Note: the PDK is modified. The flow below ran on IHP SG13G2 with a modified .lib file, in which the cells' delays, pin capacitances and power were randomly rescaled. The results are therefore not those of the original IHP SG13G2. The other PDK files (.lef, .gds, wire RC) are unchanged.

**src/rtl/vga_scanout.sv**
```systemverilog
// vga_scanout: 640x480@60 VGA timing from a 50 MHz clock with a 25 MHz pixel tick,
// scanning a 320x240 8-bit grayscale frame buffer with 2x2 pixel doubling.
module vga_scanout #(
   parameter int         H_ACTIVE = 640,
   parameter int         H_FP     = 16,
   parameter int         H_SYNC   = 96,
   parameter int         H_BP     = 48,
   parameter int         V_ACTIVE = 480,
   parameter int         V_FP     = 10,
   parameter int         V_SYNC   = 2,
   parameter int         V_BP     = 33,
   parameter int         FB_WIDTH = 320,
   parameter logic [7:0] BORDER   = 8'h00
) (
   input  logic        clk,
   input  logic        reset,
   input  logic        enable,
   input  logic [7:0]  rd_data,
   output logic [16:0] rd_addr,
   output logic        h_sync,
   output logic        v_sync,
   output logic        video_on,
   output logic [7:0]  pixel_out,
   output logic        frame_start,
   output logic        vblank
);

   localparam int H_TOTAL = H_ACTIVE + H_FP + H_SYNC + H_BP;
   localparam int V_TOTAL = V_ACTIVE + V_FP + V_SYNC + V_BP;

   localparam logic [9:0]  H_ACT_C  = 10'(H_ACTIVE);
   localparam logic [9:0]  H_LAST_C = 10'(H_TOTAL - 1);
   localparam logic [9:0]  HS_BEG_C = 10'(H_ACTIVE + H_FP);
   localparam logic [9:0]  HS_END_C = 10'(H_ACTIVE + H_FP + H_SYNC);
   localparam logic [9:0]  V_ACT_C  = 10'(V_ACTIVE);
   localparam logic [9:0]  V_LAST_C = 10'(V_TOTAL - 1);
   localparam logic [9:0]  VS_BEG_C = 10'(V_ACTIVE + V_FP);
   localparam logic [9:0]  VS_END_C = 10'(V_ACTIVE + V_FP + V_SYNC);
   localparam logic [16:0] FB_STEP_C = 17'(FB_WIDTH);

   logic        tick_r;
   logic [9:0]  h_cnt_r;
   logic [9:0]  v_cnt_r;
   logic [16:0] line_base_r;
   logic        en_latched_r;

   logic        active_s;
   logic        h_sync_s;
   logic        v_sync_s;
   logic        h_wrap_s;
   logic        v_wrap_s;

   // Decode of the current counter position: visibility, sync windows, wraps, fetch address.
   always_comb begin
      active_s = (h_cnt_r < H_ACT_C) && (v_cnt_r < V_ACT_C);
      h_sync_s = !((h_cnt_r >= HS_BEG_C) && (h_cnt_r < HS_END_C));
      v_sync_s = !((v_cnt_r >= VS_BEG_C) && (v_cnt_r < VS_END_C));
      h_wrap_s = (h_cnt_r == H_LAST_C);
      v_wrap_s = (v_cnt_r == V_LAST_C);
      vblank   = (v_cnt_r >= V_ACT_C);
      // Each frame-buffer pixel covers two columns, so the column offset is h_cnt/2.
      if (active_s) begin
         rd_addr = line_base_r + {8'd0, h_cnt_r[9:1]};
      end else begin
         rd_addr = 17'd0;
      end
   end

   // Pixel tick, raster counters, line base, enable latch and the registered video outputs.
   always_ff @(posedge clk) begin
      if (!reset) begin
         tick_r       <= 1'b0;
         h_cnt_r      <= 10'd0;
         v_cnt_r      <= 10'd0;
         line_base_r  <= 17'd0;
         en_latched_r <= 1'b0;
         h_sync       <= 1'b1;
         v_sync       <= 1'b1;
         video_on     <= 1'b0;
         pixel_out    <= 8'h00;
         frame_start  <= 1'b0;
      end else begin
         tick_r      <= ~tick_r;
         frame_start <= 1'b0;
         if (tick_r) begin
            // rd_data here is the RAM answer to the address held through this pixel period.
            h_sync   <= h_sync_s;
            v_sync   <= v_sync_s;
            video_on <= active_s;
            if (!active_s) begin
               pixel_out <= 8'h00;
            end else if (en_latched_r) begin
               pixel_out <= rd_data;
            end else begin
               pixel_out <= BORDER;
            end
            if (h_wrap_s) begin
               h_cnt_r <= 10'd0;
               if (v_wrap_s) begin
                  v_cnt_r      <= 10'd0;
                  line_base_r  <= 17'd0;
                  en_latched_r <= enable;
                  frame_start  <= 1'b1;
               end else begin
                  v_cnt_r <= v_cnt_r + 10'd1;
                  // Advance one frame-buffer row after every second visible line.
                  if ((v_cnt_r < V_ACT_C) && v_cnt_r[0]) begin
                     line_base_r <= line_base_r + FB_STEP_C;
                  end else begin
                     line_base_r <= line_base_r;
                  end
               end
            end else begin
               h_cnt_r <= h_cnt_r + 10'd1;
            end
         end
      end
   end

endmodule

```
**config.mk**
```make
export PLATFORM = ihp-sg13g2
export DESIGN_NAME = vga_scanout
export DESIGN_NICKNAME = d
export VERILOG_FILES = /design/src/rtl/vga_scanout.sv
export SDC_FILE = /design/constraint.sdc
export NUM_CORES = 1
export LEC_CHECK = 0
export ABC_CLOCK_PERIOD_IN_PS = 2040
export BUFFER_PORTS_ARGS = -buffer_cell sg13g2_buf_2
export CAP_MARGIN = 20
export CELL_PAD_IN_SITES_DETAIL_PLACEMENT = 1
export CELL_PAD_IN_SITES_GLOBAL_PLACEMENT = 1
export CORE_MARGIN = 30
export CORE_UTILIZATION = 40
export CTS_BUF_LIST = sg13g2_buf_4
export CTS_CLUSTER_SIZE = 4
export DETAILED_ROUTE_END_ITERATION = 8
export LIB_FILES = /design/modified/sg13g2_stdcell_typ_1p20V_25C.lib
export PLACE_DENSITY_LB_ADDON = 0.1
export SLEW_MARGIN = 20
export SYNTH_ARGS = -nofsm -noshare
export SYNTH_HDL_FRONTEND = slang
export SYNTH_SLANG_ARGS = --single-unit
```
**constraint.sdc**
```tcl
create_clock -name clk -period 2.04 [get_ports clk]
set_clock_uncertainty 0.05 [all_clocks]
set_input_delay 0.408 -clock clk [delete_from_list [all_inputs] [get_ports clk]]
set_output_delay 0.408 -clock clk [all_outputs]
set_load 0.1 [all_outputs]
```
**ihp-sg13g2_excerpts/config.mk**
```make
# From ihp-sg13g2/config.mk (excerpt)
# A value set with ?= is a default, which the design's own settings replace.
export DONT_USE_CELLS += \
sg13g2_lgcp_1 \
sg13g2_sighold \
sg13g2_slgcp_1 \
sg13g2_dfrbp_2
export CORE_MARGIN ?= 17.5
export PLACE_DENSITY ?= 0.65
export MIN_ROUTING_LAYER    ?= Metal2
export MAX_ROUTING_LAYER    ?= Metal5
```
**ihp-sg13g2_excerpts/tech.lef**
```lef
# From ihp-sg13g2/lef/sg13g2_tech.lef (excerpt)
LAYER Metal1
  TYPE ROUTING ;
  DIRECTION HORIZONTAL ;
  PITCH 0.42 ;
  WIDTH 0.16 ;
END Metal1
LAYER Metal2
  TYPE ROUTING ;
  DIRECTION VERTICAL ;
  PITCH 0.48 ;
  WIDTH 0.20 ;
END Metal2
LAYER Metal3
  TYPE ROUTING ;
  DIRECTION HORIZONTAL ;
  PITCH 0.42 ;
  WIDTH 0.20 ;
END Metal3
LAYER Metal4
  TYPE ROUTING ;
  DIRECTION VERTICAL ;
  PITCH 0.48 ;
  WIDTH 0.20 ;
END Metal4
LAYER Metal5
  TYPE ROUTING ;
  DIRECTION HORIZONTAL ;
  PITCH 0.42 ;
  WIDTH 0.20 ;
END Metal5
# From ihp-sg13g2/lef/sg13g2_stdcell.lef (excerpt)
SITE CoreSite
  CLASS CORE ;
  SIZE 0.48 BY 3.78 ;
END CoreSite
```
**ihp-sg13g2_excerpts/setRC.tcl**
```tcl
# From ihp-sg13g2/setRC.tcl (excerpt)
# kohm/um and pF/um, for estimates until the routed wires are extracted.
set_layer_rc -layer Metal2 -resistance 2.53519E-03 -capacitance 1.69121E-04
set_layer_rc -layer Metal3 -resistance 1.54329E-03 -capacitance 1.82832E-04
set_layer_rc -layer Metal4 -resistance 6.31424E-04 -capacitance 1.66454E-04
set_layer_rc -layer Metal5 -resistance 6.84051E-04 -capacitance 8.57431E-05
set_wire_rc -signal -resistance 2.07259E-03 -capacitance 1.73072E-04
set_wire_rc -clock -resistance 2.48603E-03 -capacitance 1.44812E-04
```
**ihp-sg13g2_excerpts/modified/cells.lib**
```liberty
/* Modified .lib (not the original IHP SG13G2 values) */
/* Excerpt of the modified library that the flow read. It holds, for a selection of cell families,
   the type with the most total area after synthesis (run 1). It also covers part of the worst setup
   path after synthesis (run 1). Delay tables are given for some arcs of that path, cut to the rows
   and columns near its slews and loads. Of an arc's conditions, only those that set its delay on
   the path are kept. The other tables are samples, cut to their first index points. Other cells,
   attributes and tables are omitted. */
/* /design/modified/sg13g2_stdcell_typ_1p20V_25C.lib (modified) */
library (sg13g2_stdcell_typ_1p20V_25C) {
  delay_model : table_lookup;
  capacitive_load_unit (1,pf);
  leakage_power_unit : "1pW";
  time_unit : "1ns";
  voltage_unit : "1V";
  input_threshold_pct_fall : 50;
  input_threshold_pct_rise : 50;
  nom_voltage : 1.2;
  output_threshold_pct_fall : 50;
  output_threshold_pct_rise : 50;
  slew_lower_threshold_pct_fall : 20;
  slew_lower_threshold_pct_rise : 20;
  slew_upper_threshold_pct_fall : 80;
  slew_upper_threshold_pct_rise : 80;
  power_lut_template (POWER_7x7ds1) {
    variable_1 : input_transition_time;
    variable_2 : total_output_net_capacitance;
  }
  lu_table_template (TIMING_DELAY_7x7ds1) {
    variable_1 : input_net_transition;
    variable_2 : total_output_net_capacitance;
  }
  power_lut_template (passive_POWER_7x1ds1) {
    variable_1 : input_transition_time;
  }
  cell (sg13g2_a21oi_1) {
    area : 9.072;
    cell_leakage_power : 180.874;
    pin (Y) {
      direction : "output";
      function : "!((A1*A2)+B1)";
      max_capacitance : 0.3;
    }
    pin (A1) {
      direction : "input";
      capacitance : 0.00277281;
    }
    pin (A2) {
      direction : "input";
      capacitance : 0.00280553;
    }
    pin (B1) {
      direction : "input";
      capacitance : 0.00264803;
    }
  }
  cell (sg13g2_a221oi_1) {
    area : 14.5152;
    pin (Y) {
      direction : "output";
      function : "!((A1*A2)+(B1*B2)+C1)";
      max_capacitance : 0.3;
      timing () {
        related_pin : "B2";
        timing_sense : negative_unate;
        timing_type : combinational;
        when : "(A1 * !A2 * B1 * !C1)";
        cell_fall (TIMING_DELAY_7x7ds1) {
          index_1 ("0.0186, 0.0966");
          index_2 ("0.001, 0.0234");
          values ( \
            "0.048889, 0.141666", \
            "0.0784067, 0.178478" \
          );
        }
      }
    }
    pin (A1) {
      direction : "input";
      capacitance : 0.00272923;
    }
    pin (A2) {
      direction : "input";
      capacitance : 0.00276227;
    }
    pin (B1) {
      direction : "input";
      capacitance : 0.00269057;
    }
    pin (B2) {
      direction : "input";
      capacitance : 0.00277894;
    }
    pin (C1) {
      direction : "input";
      capacitance : 0.00262743;
    }
  }
  cell (sg13g2_and2_1) {
    area : 9.072;
    cell_leakage_power : 200.911;
    pin (X) {
      direction : "output";
      function : "(A*B)";
      max_capacitance : 0.3;
      timing () {
        related_pin : "A";
        timing_sense : positive_unate;
        timing_type : combinational;
        cell_rise (TIMING_DELAY_7x7ds1) {
          index_1 ("0.0186, 0.0966, 0.174");
          index_2 ("0.001, 0.0234, 0.039");
          values ( \
            "0.0477342, 0.097259, 0.128725", \
            "0.0709108, 0.121136, 0.152548", \
            "0.0861199, 0.13694, 0.168515" \
          );
        }
      }
    }
    pin (A) {
      direction : "input";
      capacitance : 0.00302565;
    }
    pin (B) {
      direction : "input";
      capacitance : 0.00301798;
    }
  }
  cell (sg13g2_buf_1) {
    area : 7.2576;
    cell_leakage_power : 145.618;
    pin (X) {
      direction : "output";
      function : "A";
      max_capacitance : 0.3;
    }
    pin (A) {
      direction : "input";
      capacitance : 0.00248973;
    }
  }
  cell (sg13g2_buf_8) {
    area : 23.5872;
    pin (X) {
      direction : "output";
      function : "A";
      max_capacitance : 2.4;
      timing () {
        related_pin : "A";
        timing_sense : positive_unate;
        timing_type : combinational;
        cell_rise (TIMING_DELAY_7x7ds1) {
          index_1 ("0.0186, 0.0966, 0.174");
          index_2 ("0.001, 0.1872");
          values ( \
            "0.0329635, 0.0759395", \
            "0.0552703, 0.0989401", \
            "0.0697828, 0.114611" \
          );
        }
      }
    }
    pin (A) {
      direction : "input";
      capacitance : 0.00942236;
    }
  }
  cell (sg13g2_dfrbpq_1) {
    area : 48.9888;
    cell_leakage_power : 622.83;
    pin (Q) {
      direction : "output";
      function : "IQ";
      max_capacitance : 0.3;
      timing () {
        related_pin : "CLK";
        timing_sense : non_unate;
        timing_type : rising_edge;
        cell_rise (TIMING_DELAY_7x7ds1) {
          index_1 ("0.0186, 0.0966");
          index_2 ("0.001, 0.0234");
          values ( \
            "0.0859716, 0.121856", \
            "0.106636, 0.142836" \
          );
        }
      }
    }
    pin (CLK) {
      direction : "input";
      capacitance : 0.00382216;
      internal_power () {
        rise_power (passive_POWER_7x1ds1) {
          index_1 ("0.0186, 0.0966");
          values ( \
            "0.0122619, 0.0118332" \
          );
        }
      }
    }
    pin (D) {
      direction : "input";
      capacitance : 0.00195908;
    }
    pin (RESET_B) {
      direction : "input";
      capacitance : 0.00701959;
    }
    ff (IQ,IQN) {
      clear : "RESET_B'";
      clocked_on : "CLK";
      next_state : "D";
    }
  }
  cell (sg13g2_inv_1) {
    area : 5.4432;
    cell_leakage_power : 45.9923;
    pin (Y) {
      direction : "output";
      function : "!(A)";
      max_capacitance : 0.3;
      timing () {
        related_pin : "A";
        timing_sense : negative_unate;
        timing_type : combinational;
        cell_rise (TIMING_DELAY_7x7ds1) {
          index_1 ("0.0186, 0.0966");
          index_2 ("0.001, 0.0234");
          values ( \
            "0.0191252, 0.0789541", \
            "0.0370451, 0.118462" \
          );
        }
      }
    }
    pin (A) {
      direction : "input";
      capacitance : 0.00312552;
    }
  }
  cell (sg13g2_mux2_1) {
    area : 18.144;
    cell_leakage_power : 182.291;
    pin (X) {
      direction : "output";
      function : "(!S*A0)+(S*A1)";
      max_capacitance : 0.3;
      timing () {
        related_pin : "A0";
        timing_sense : positive_unate;
        timing_type : combinational;
        cell_rise (TIMING_DELAY_7x7ds1) {
          index_1 ("0.0186, 0.0966");
          index_2 ("0.001, 0.0234, 0.039");
          values ( \
            "0.0474351, 0.0898365, 0.116489", \
            "0.068758, 0.111359, 0.138069" \
          );
        }
      }
    }
    pin (A0) {
      direction : "input";
      capacitance : 0.00342008;
    }
    pin (A1) {
      direction : "input";
      capacitance : 0.00354807;
    }
    pin (S) {
      direction : "input";
      capacitance : 0.00621188;
    }
  }
  cell (sg13g2_nand3_1) {
    area : 9.072;
    cell_leakage_power : 74.1071;
    pin (Y) {
      direction : "output";
      function : "!(A*B*C)";
      max_capacitance : 0.3;
      timing () {
        related_pin : "A";
        timing_sense : negative_unate;
        timing_type : combinational;
        cell_rise (TIMING_DELAY_7x7ds1) {
          index_1 ("0.0186, 0.0966");
          index_2 ("0.001, 0.0234");
          values ( \
            "0.0212634, 0.0741914", \
            "0.0409142, 0.109865" \
          );
        }
      }
    }
    pin (A) {
      direction : "input";
      capacitance : 0.00325414;
    }
    pin (B) {
      direction : "input";
      capacitance : 0.00340072;
    }
    pin (C) {
      direction : "input";
      capacitance : 0.00336646;
    }
  }
  cell (sg13g2_nor2_1) {
    area : 7.2576;
    cell_leakage_power : 76.2896;
    pin (Y) {
      direction : "output";
      function : "!(A+B)";
      max_capacitance : 0.3;
      internal_power () {
        related_pin : "B";
        rise_power (POWER_7x7ds1) {
          index_1 ("0.0186, 0.0966, 0.174");
          index_2 ("0.001, 0.0234, 0.039");
          values ( \
            "0.00339231, 0.0040268, 0.00403061", \
            "0.00326562, 0.00364214, 0.00369608", \
            "0.00349964, 0.00360855, 0.00363746" \
          );
        }
      }
    }
    pin (A) {
      direction : "input";
      capacitance : 0.00419614;
    }
    pin (B) {
      direction : "input";
      capacitance : 0.0040283;
    }
  }
  cell (sg13g2_nor4_1) {
    area : 10.8864;
    pin (Y) {
      direction : "output";
      function : "!(A+B+C+D)";
      max_capacitance : 0.3;
      timing () {
        related_pin : "B";
        timing_sense : negative_unate;
        timing_type : combinational;
        cell_rise (TIMING_DELAY_7x7ds1) {
          index_1 ("0.0186, 0.0966");
          index_2 ("0.001, 0.0234, 0.039");
          values ( \
            "0.098766, 0.336256, 0.499342", \
            "0.121071, 0.359655, 0.523274" \
          );
        }
      }
    }
    pin (A) {
      direction : "input";
      capacitance : 0.00412171;
    }
    pin (B) {
      direction : "input";
      capacitance : 0.00414414;
    }
    pin (C) {
      direction : "input";
      capacitance : 0.00410182;
    }
    pin (D) {
      direction : "input";
      capacitance : 0.00390897;
    }
  }
  cell (sg13g2_o21ai_1) {
    area : 9.072;
    cell_leakage_power : 117.775;
    pin (Y) {
      direction : "output";
      function : "!((A1+A2)*B1)";
      max_capacitance : 0.3;
      timing () {
        related_pin : "A1";
        timing_sense : negative_unate;
        timing_type : combinational;
        cell_rise (TIMING_DELAY_7x7ds1) {
          index_1 ("0.0186, 0.0966");
          index_2 ("0.001, 0.0234, 0.039");
          values ( \
            "0.0401049, 0.134176, 0.19859", \
            "0.057209, 0.153619, 0.218203" \
          );
        }
      }
    }
    pin (A1) {
      direction : "input";
      capacitance : 0.00451788;
    }
    pin (A2) {
      direction : "input";
      capacitance : 0.0044764;
    }
    pin (B1) {
      direction : "input";
      capacitance : 0.0043009;
    }
  }
  cell (sg13g2_or2_1) {
    area : 9.072;
    cell_leakage_power : 182.683;
    pin (X) {
      direction : "output";
      function : "(A+B)";
      max_capacitance : 0.3;
      timing () {
        related_pin : "A";
        timing_sense : positive_unate;
        timing_type : combinational;
        cell_rise (TIMING_DELAY_7x7ds1) {
          index_1 ("0.0186, 0.0966");
          index_2 ("0.001, 0.0234");
          values ( \
            "0.032129, 0.0697344", \
            "0.0533123, 0.091216" \
          );
        }
      }
    }
    pin (A) {
      direction : "input";
      capacitance : 0.00320937;
    }
    pin (B) {
      direction : "input";
      capacitance : 0.00298626;
    }
  }
  cell (sg13g2_tiehi) {
    area : 7.2576;
    cell_leakage_power : 64.4534;
    pin (L_HI) {
      direction : "output";
      function : "1";
    }
  }
  cell (sg13g2_xnor2_1) {
    area : 14.5152;
    cell_leakage_power : 188.924;
    pin (Y) {
      direction : "output";
      function : "!(A^B)";
      max_capacitance : 0.3;
      timing () {
        related_pin : "B";
        timing_sense : non_unate;
        timing_type : combinational;
        cell_fall (TIMING_DELAY_7x7ds1) {
          index_1 ("0.0966, 0.174");
          index_2 ("0.001, 0.0234, 0.039");
          values ( \
            "0.048622, 0.124968, 0.171685", \
            "0.0599925, 0.147371, 0.196257" \
          );
        }
      }
      internal_power () {
        related_pin : "B";
        rise_power (POWER_7x7ds1) {
          index_1 ("0.0186, 0.0966, 0.174");
          index_2 ("0.001, 0.0234, 0.039");
          values ( \
            "0.0108979, 0.0108526, 0.0106053", \
            "0.0104359, 0.0106519, 0.0105994", \
            "0.0104436, 0.010671, 0.0105957" \
          );
        }
      }
    }
    pin (A) {
      direction : "input";
      capacitance : 0.00618397;
    }
    pin (B) {
      direction : "input";
      capacitance : 0.00559714;
    }
  }
}
```
(results with the modified .lib)
Use of the excerpt's cells after synthesis (run 1)
{ "synth_cell_usage": {"columns": ["lib_cell", "n", "area_um2"], "rows": [
  ["dfrbpq_1", 45, 2204.5],
  ["nor2_1", 44, 319.3],
  ["xnor2_1", 18, 261.3],
  ["nand3_1", 28, 254.0],
  ["and2_1", 17, 154.2],
  ["a21oi_1", 16, 145.2],
  ["buf_1", 19, 137.9],
  ["o21ai_1", 10, 90.7],
  ["mux2_1", 3, 54.4],
  ["nor4_1", 4, 43.5],
  ["inv_1", 6, 32.7],
  ["buf_8", 1, 23.6],
  ["or2_1", 2, 18.1],
  ["a221oi_1", 1, 14.5],
  ["tiehi", 1, 7.3],
  ["other types (18)", 99, 1121.3],
  ["total", 314, 4882.5]
]} }

Slew, load and delay along the worst setup path after synthesis (run 1)
Ideal clock, no wire load.
{ "synth_launch": {"kind": "register to output", "launch_clk_at_ns": 0.0000} }
{ "synth_path_arcs": {"columns": ["lib_cell", "pins", "edges", "input_transition_ns", "load_pF", "arc_delay_ns", "out_arrival_ns"], "rows": [
  ["dfrbpq_1", "CLK->Q", "rise->rise", 0.0000, 0.0096, 0.0948, 0.0948],
  ["buf_8", "A->X", "rise->rise", 0.0276, 0.0383, 0.0441, 0.1389],
  ["and2_1", "A->X", "rise->rise", 0.0193, 0.0119, 0.0721, 0.2110],
  ["a221oi_1", "B2->Y", "rise->fall", 0.0443, 0.0025, 0.0648, 0.2758],
  ["buf_1", "A->X", "fall->fall", 0.0642, 0.0336, 0.0890, 0.3647],
  ["nor4_1", "B->Y", "fall->rise", 0.0652, 0.0056, 0.1612, 0.5260],
  ["xnor2_1", "B->Y", "rise->fall", 0.1428, 0.0039, 0.0662, 0.5922],
  ["nor2_1", "B->Y", "fall->rise", 0.0348, 0.1000, 0.5483, 1.1405]
]} }
{ "synth_path_end": {"arrival_time_ns": 1.1405, "t_required_ns": 1.5820, "slack_ns": 0.4415} }

(results with the modified .lib)
==> impl_metrics.toml, run 1 <==
[finish]
antenna_cells = 0
multi_input_area_um2 = 2390
final_util_pct = 46.7
drive_above_1_share_pct = 13.6
finalInstanceArea_um2 = 5620
final_nets = 414
syn_to_final_growth_pct = 15.2
final.fill_count = 871
layout_common_cells = "dfrbpq_1, tiehi, nor2_1"
ff_latch_area_um2 = 2200

[placed_design]
hpwl_um = 7750
routabilityCongestion = 0.481
placed_cell_area_um2 = 5450
numPortBuffers = 40

[synthesis]
synth_area_per_cell_um2 = 15.5
syn_area_um2 = 4880
ys_types = 33
yosysWarnings = 1
synth_seq_cells = 45
syn_inst = 314
ys_seq_area_share_pct = 45.2
synth_ff_type = "dfrbpq_1"

[sta]
final.setup.tns_ns = 0
tightest_slew_ns = 0.331
final_hold_viol_count = 0
rsz0062_at_grt = "false"
maxSlewHeadroom_pct = 86.8
maxSlewViolCount = 0
drv_fanout = 0
post-route-min-period_ns = 1.47
fin_crit_sh_pct = 71.9
finalSetupViolCount = 0
fmax_ghz = 0.682

[die]
fp.dieW_um = 170
core_um2 = 12000
die_area_um2 = 29100
rows = 29
initial_core_util_pct = 40.5
io_pins = 41
die_h_um = 170
tap_cells = 0

[drt]
initialDrtViolationCount = 73
wirelength_um = 9880
viasPerCell = 5.53
vias = 2236
drc = 0
firstDrtPassIters = 4
detail_route.wl_per_cell_um = 24.5
antenna_left = 0

[global_routing]
overflow = 0
grt_start_max_net_pins = 9
grt_pass1_vias = 2448
grt_use_total_pct = 4.83
antenna_found_initial = 0
grt_pass1_wl_um = 15800

[cts]
h-tree-depth = 3
cts_resized = 0
cts.reportedPaths.clkPinSlew_ns = 0.03
cts_tree = "done"
root_buffer = "buf_4"
post-cts-setup-buffer-count = 0
clockBufferDepth = 2
cts_buffers = 9
numClockSinks = 45
hold_buffers = 0
clk-insertion-delay-late_ns = 0.14

[critical_path]
worst_ep_required_time_ns = 1.58
endpoint_kind = "output port"
critPathKind = "reg2out"
cp_max_fo = 8
crit_arrival_ns = 1.01
critPathLaunchType = "register"

[pwr]
p_total_mw = 2.07
ir_worst_vdd_uv = 3530
power_leakage_nw = 427
powerDensity_nw_per_um2 = 368

[flow_run]
maxCapViolCount = 0

[hold_path]
min_path_type = "reg2reg"

[status]
outcome = "completed"
-- cells by family (layout without fill, tap and decap cells) --
logic type | after synthesis | after routing | share of synthesized area, %
other | 1 | 45 | 0.149
multiplexers | 3 | 3 | 1.11
AND/OR/NAND/NOR | 174 | 174 | 32.8
AO/OA/AOI/OAI | 30 | 30 | 5.87
XOR/XNOR | 31 | 31 | 9.22
flip-flops | 45 | 45 | 45.2
buffers and inverters | 30 | 76 | 5.69
-- metal layers --
metal   vias up  routed length, um  GRT usage [%]
Metal1     1238                  -              -
Metal2      996               5550           12.3
Metal3        2               4320           7.56
Metal4        0                  3              0
Metal5        -                  0              0
-- sequential cells by signal, summed over array words and instances, names as in the netlist --
register      count
line_base_r      11
h_cnt_r          10
v_cnt_r          10
pixel_out         8
en_latched_r      1
frame_start       1
h_sync            1
tick_r            1
v_sync            1
video_on          1
-- final cells by class --
| cell class | count | share of cell area, % |
|---|---|---|
| Tie cell | 45 | 5.81 |
| Inverter | 6 | 0.581 |
| Sequential cell | 45 | 39.2 |
| Timing Repair Buffer | 58 | 8.77 |
| Clock buffer | 12 | 3.10 |
| Multi-Input combinational cell | 238 | 42.5 |
-- critical path: stages (launching register included) --
cell and delay, ns:
dfrbpq_1 0.16, and2_1 0.11, a221oi_1 0.07, buf_1 0.10
nor4_1 0.18, xnor2_1 0.07, nor2_1 0.05, buf_2 0.13
-- per-stage QoR --
| stage | hold slack (ns) | worst slack [ns] | instances |
|---|---|---|---|
| finish | 0.141 | 0.574 | 404 |
| floorplan | 0.126 | 0.442 | 358 |
| detailed placement | 0.139 | 0.717 | 392 |
| global route | 0.155 | 0.484 | 404 |
| CTS | 0.145 | 0.560 | 404 |
| global placement | 0.135 | 0.727 | 392 |
-- power by group --
| group | internal [mW] | switching, mW |
|---|---|---|
| logic | 0.0359 | 0.0552 |
| clock network | 0.393 | 0.249 |
| registers | 1.33 | 0.00614 |
| total | 1.76 | 0.310 |
-- cell usage after synthesis (2+ instances only) --
library cell / count / area (um^2)
nor2_2: 2 / 21.8
inv_1: 6 / 32.7
o21ai_1: 10 / 90.7
nand4_1: 15 / 163
nand2b_1: 13 / 118
mux2_1: 3 / 54.4
nand2_1: 15 / 109
buf_1: 19 / 138
xor2_1: 13 / 189
or2_1: 2 / 18.1
nor3_1: 11 / 99.8
dfrbpq_1: 45 / 2200
nand3_1: 28 / 254
and2_1: 17 / 154
a21oi_1: 16 / 145
a21o_1: 2 / 25.4
nor2_1: 44 / 319
xnor2_1: 18 / 261
nor2b_1: 2 / 18.1
nor4_1: 4 / 43.5
and3_1: 9 / 114
buf_4: 2 / 29.0
and4_1: 8 / 116
-- final timing paths --
path	slack, ns	cells after the start	end	startpoint
max	0.57	7	rd_addr[16]	h_cnt_r[7]
min	0.14	2	pixel_out[2]	pixel_out[2]
max reg2reg	0.94	5	line_base_r[16]	h_cnt_r[7]
min reg2reg	0.14	2	pixel_out[2]	pixel_out[2]
Power figures use the tool's default switching activity.
==> inputs of run 2 (changes only) <==
--- a/config.mk
+++ b/config.mk
@@ -5,7 +5,7 @@
 export SDC_FILE = /design/constraint.sdc
 export NUM_CORES = 1
 export LEC_CHECK = 0
-export ABC_CLOCK_PERIOD_IN_PS = 2040
+export ABC_CLOCK_PERIOD_IN_PS = 1400
 export BUFFER_PORTS_ARGS = -buffer_cell sg13g2_buf_2
 export CAP_MARGIN = 20
 export CELL_PAD_IN_SITES_DETAIL_PLACEMENT = 1
==> constraint.sdc (replaced) <==
create_clock -name clk -period 1.4 [get_ports clk]
set_clock_uncertainty 0.05 [all_clocks]
set_input_delay 0.28 -clock clk [delete_from_list [all_inputs] [get_ports clk]]
set_output_delay 0.28 -clock clk [all_outputs]
set_load 0.1 [all_outputs]
(results with the modified .lib)
==> run 2 against run 1 <==
  * Non-clock buffer count grew 3
  * Clock power grew 45%
  * First-iteration DRC count grew 40%
  * Register-to-register slack got worse by 0.63 ns
  * Final area grew 6.4%
  * Global-route usage grew 0.15 points
  * Combinational power is 62% higher
  * Sequential share of layout area down 2.4 points
  * Cell count grew 0.74%
==> impl_metrics.toml, run 2 (synthesis gave the netlist of run 1 again) <==
[cts]
hold_buffers = 0
cts_resized = 0
clockBufferDepth = 2
root_buffer = "buf_4"
numClockSinks = 45
cts_tree = "done"
cts.reportedPaths.clkPinSlew_ns = 0.03
h-tree-depth = 3
clk-insertion-delay-late_ns = 0.14
cts_buffers = 9
post-cts-setup-buffer-count = 0

[global_routing]
grt_start_max_net_pins = 9
grt_use_total_pct = 4.98
antenna_found_initial = 0
grt_pass1_vias = 2509
grt_pass1_wl_um = 16300
overflow = 0

[drt]
firstDrtPassIters = 4
drc = 0
detail_route.wl_per_cell_um = 25.5
initialDrtViolationCount = 102
dr_wl_metal4_um = 35
viasPerCell = 5.59
wirelength_um = 10400
antenna_left = 0
wirelength_metal2_um = 6040
wl_metal3_um = 4300
vias = 2274

[die]
core_um2 = 12000
initial_core_util_pct = 40.5
fp.dieW_um = 170
io_pins = 41
tap_cells = 0
die_area_um2 = 29100
rows = 29
die_h_um = 170

[finish]
syn_to_final_growth_pct = 22.6
top_regs = "line_base_r x11, h_cnt_r x10, v_cnt_r x10"
largest_reg_flops = 11
final_nets = 417
top_register = "line_base_r"
drive_above_1_share_pct = 16.0
layout_common_cells = "dfrbpq_1, tiehi, nor2_1"
antenna_cells = 0

[sta]
final_hold_viol_count = 0
tightest_slew_ns = 0.237
maxSlewViolCount = 0
whs_ns = 0.144
drv_fanout = 0
fin_crit_sh_pct = 92.7
rsz0062_at_grt = "false"
final.setup.tns_ns = 0
finalSetupViolCount = 0
fmax_ghz = 0.771
maxSlewHeadroom_pct = 90.5
post-route-min-period_ns = 1.30

[critical_path]
critPathLaunchType = "register"
worst_ep_required_time_ns = 1.07
critPathKind = "reg2out"
worst_r2r_path_depth = 6
crit_arrival_ns = 0.97
cp_max_fo = 8
endpoint_kind = "output port"

[hold_path]
min_path_type = "reg2reg"
holdPathStages = 2

[flow_run]
maxCapViolCount = 0

[placed_design]
hpwl_um = 8240
numPortBuffers = 40
routabilityCongestion = 0.472

[status]
outcome = "completed"

[pwr]
ir_worst_vdd_uv = 6850
p_total_mw = 3.02
powerDensity_nw_per_um2 = 505
power_leakage_nw = 420
[run 2: changes by cell type in the layout (fill, tap and decap cells not counted), sizes merged]
| cell | before | now |
|---|---|---|
| buf | 70 | 73 |
[run 2: worst paths after layout]
check	slack [ns]	to	startpoint
worst max-delay path	0.10	rd_addr[12]	h_cnt_r[7]
worst min-delay path	0.14	pixel_out[4]	pixel_out[4]
worst max register to register	0.31	v_cnt_r[2]	v_cnt_r[0]
worst min register to register	0.14	pixel_out[4]	pixel_out[4]
[run 2: critical path: stages (launching register included)]
cell	delay [ns]
dfrbpq_1	0.16
and2_1	0.11
a221oi_1	0.07
buf_1	0.11
nor3_1	0.14
xnor2_1	0.08
nor2_2	0.10
buf_16	0.07
[run 2: final cells by class]
cell class                 count  area (um^2)
sequential                    45         2200
fill                         840         6070
clock buffer                  12          174
multi-input combinational    238         2430
timing repair buffer          61          813
inverter                       6         32.7
tie                           45          327
[run 2: metal layers]
metal | up-vias | global-route usage, % | part of all wire, %
Metal5 | - | 0 | 0
Metal4 | 0 | 0 | 0.34
Metal1 | 1246 | - | -
Metal2 | 1021 | 13.1 | 58
Metal3 | 7 | 7.44 | 41
[run 2: power by group]
part | total (mW) | switching [mW] | internal [mW]
Combinational | 0.148 | 0.0812 | 0.0669
Sequential | 1.95 | 0.00931 | 1.94
Clock | 0.929 | 0.356 | 0.572
Total | 3.02 | 0.446 | 2.58
[run 2: through the flow]
stage               std cells  cell area [um^2]  utilization (%)  setup WS [ns]
finish                    407              5980             49.7          0.102
global route              407              5980             49.7        0.00313
CTS                       407              5970             49.6         0.0483
detailed placement        395              5800             48.1          0.199
global placement          395              5800             48.1          0.231
floorplan                 358              5230                -        0.00685
==> inputs of run 3 (changes only) <==
--- a/config.mk
+++ b/config.mk
@@ -5,7 +5,7 @@
 export SDC_FILE = /design/constraint.sdc
 export NUM_CORES = 1
 export LEC_CHECK = 0
-export ABC_CLOCK_PERIOD_IN_PS = 1400
+export ABC_CLOCK_PERIOD_IN_PS = 1100
 export BUFFER_PORTS_ARGS = -buffer_cell sg13g2_buf_2
 export CAP_MARGIN = 20
 export CELL_PAD_IN_SITES_DETAIL_PLACEMENT = 1
==> constraint.sdc (replaced) <==
create_clock -name clk -period 1.1 [get_ports clk]
set_clock_uncertainty 0.05 [all_clocks]
set_input_delay 0.22 -clock clk [delete_from_list [all_inputs] [get_ports clk]]
set_output_delay 0.22 -clock clk [all_outputs]
set_load 0.1 [all_outputs]
(results with the modified .lib)
==> run 3 against run 2 <==
  * The run now ends with negative setup slack unresolved
  * Sequential share of layout area decreased by 2.4 points
  * Non-clock buffer count increased by 39
  * Core utilization increased by 3.7 points
  * Global-route usage increased by 0.48 points
  * Register-to-register slack got worse by 0.24 ns
  * Combinational power increased by 38%
  * Critical path depth unchanged
  * Sequential power increased by 27%
  * Total power increased by 28%
  * Setup slack got worse by 0.12 ns
  * Via count increased by 6.9%
  * First-iteration DRC count decreased by 20%
==> impl_metrics.toml, run 3 (synthesis gave the netlist of run 1 again) <==
[finish]
drive_above_1_share_pct = 22.6
stdcell_count = 446
final_nets = 456
layout_common_cells = "tiehi, buf_1, dfrbpq_1, buf_2, nor2_1"
syn_to_final_growth_pct = 31.8
final_common_cell = "tiehi"
top_register = "line_base_r"
final.fill_count = 833
largest_reg_flops = 11
multi_input_area_um2 = 2500
top_regs = "line_base_r x11, h_cnt_r x10, v_cnt_r x10"
ff_latch_area_um2 = 2220
antenna_cells = 0

[die]
io_pins = 41
core_um2 = 12000
initial_core_util_pct = 40.5
rows = 29
fp.dieW_um = 170
die_area_um2 = 29100
die_h_um = 170
tap_cells = 0

[global_routing]
grt_use_total_pct = 5.46
grt-busiest-layer = "Metal2"
antenna_found_initial = 0
grt_pass1_vias = 2677
grt_pass1_wl_um = 18000
globalRoutemetal3Util_pct = 8.09
overflow = 0
metal4_usage_pct = 0
use_metal2_pct = 14.5
grt_start_max_net_pins = 9

[drt]
viasPerCell = 5.45
detail_route.wl_per_cell_um = 25.0
firstDrtPassIters = 4
wirelength_um = 11200
antenna_left = 0
drc = 0
vias = 2430
initialDrtViolationCount = 82

[placed_design]
hpwl_um = 8440
numPortBuffers = 40
dp.cells = 411
routabilityCongestion = 0.480

[pwr]
power_leakage_nw = 392
ir_worst_vdd_uv = 9460
powerDensity_nw_per_um2 = 601

[hold_path]
min_path_type = "reg2reg"

[flow_run]
maxCapViolCount = 0

[critical_path]
critPathLaunchType = "register"
cp_max_fo = 2
critPathKind = "reg2out"
crit_arrival_ns = 0.85
endpoint_kind = "output port"
worst_ep_required_time_ns = 0.83

[sta]
fin_ws_ns = -0.0216
maxSlewViolCount = 0
finalSetupViolCount = 2
fmax_ghz = 0.892
post-route-min-period_ns = 1.12
fin_crit_sh_pct = 102
final_hold_viol_count = 0
rsz0062_at_grt = "true"
maxSlewHeadroom_pct = 90.2
final.setup.tns_ns = -0.0277
drv_fanout = 0
tightest_slew_ns = 0.246
whs_ns = 0.142

[cts]
cts_tree = "done"
h-tree-depth = 3
cts_buffers = 9
clockBufferDepth = 2
root_buffer = "buf_4"
cts.reportedPaths.clkPinSlew_ns = 0.03
numClockSinks = 45
clk-insertion-delay-late_ns = 0.14

[status]
failed_checks = "negative setup slack"
outcome = "finished, violations left"
run 3: changes by cell type in the layout (fill, tap and decap cells not counted), moves of 2 or more:
cell	delta
dfrbpq_2	+7
nor2_1	-2
buf_4	+8
and3_2	+2
nor3_2	+7
nor2_2	+2
buf_1	+24
nor3_1	-7
buf_2	+6
dfrbpq_1	-7
and3_1	-2
run 3: area by class of cell:
type | count | area share, %
Clock buffer | 12 | 2.71
Inverter | 6 | 0.508
Multi-Input combinational cell | 238 | 38.9
Sequential cell | 45 | 34.5
Tie cell | 45 | 5.08
Timing Repair Buffer | 100 | 18.4
run 3: repair_timing:
item | 4_1_cts | 5_1_grt
setup endpoints to repair | 8 | 15
pin swaps | 18 | 13
resized for setup | 14 | 13
setup buffers | 24 | 3
hold buffers | 0 | 0
run 3: worst max-delay path: stages (launching register included):
cell	delay, ns
dfrbpq_2	0.10
nand3_1	0.10
nand2b_1	0.10
buf_4	0.05
nor4_2	0.13
xnor2_1	0.08
nor2_2	0.09
buf_16	0.07
run 3: power by group:
part | internal [mW] | total (mW) | switching (mW)
Combinational | 0.0945 | 0.204 | 0.110
Sequential | 2.47 | 2.48 | 0.00976
Clock | 0.729 | 1.18 | 0.454
run 3: per-layer routing:
metal	routed length, um	up-vias
Metal5	0	-
Metal4	127	0
Metal3	4670	20
Metal2	6370	1082
Metal1	-	1328
run 3: worst paths after layout:
check | startpoint | to | slack [ns] | cells past startpoint
setup / recovery | line_base_r[13] | rd_addr[16] | -0.02 | 7
hold / removal | pixel_out[6] | pixel_out[6] | 0.14 | 2
setup reg to reg | line_base_r[13] | line_base_r[16] | 0.07 | 14
hold reg to reg | pixel_out[6] | pixel_out[6] | 0.14 | 2
run 3: through the flow:
stage	utilization (%)	setup slack [ns]	total power [mW]	instance area, um^2
5_1_grt	53.4	-0.106	3.97	6430
3_3_place_gp	49.6	0.0541	2.70	5980
6_report	53.4	-0.0216	3.87	6430
3_5_place_dp	49.6	0.0372	2.70	5980
2_1_floorplan	-	-0.225	2.62	5290
4_1_cts	53.0	-0.0112	3.89	6390
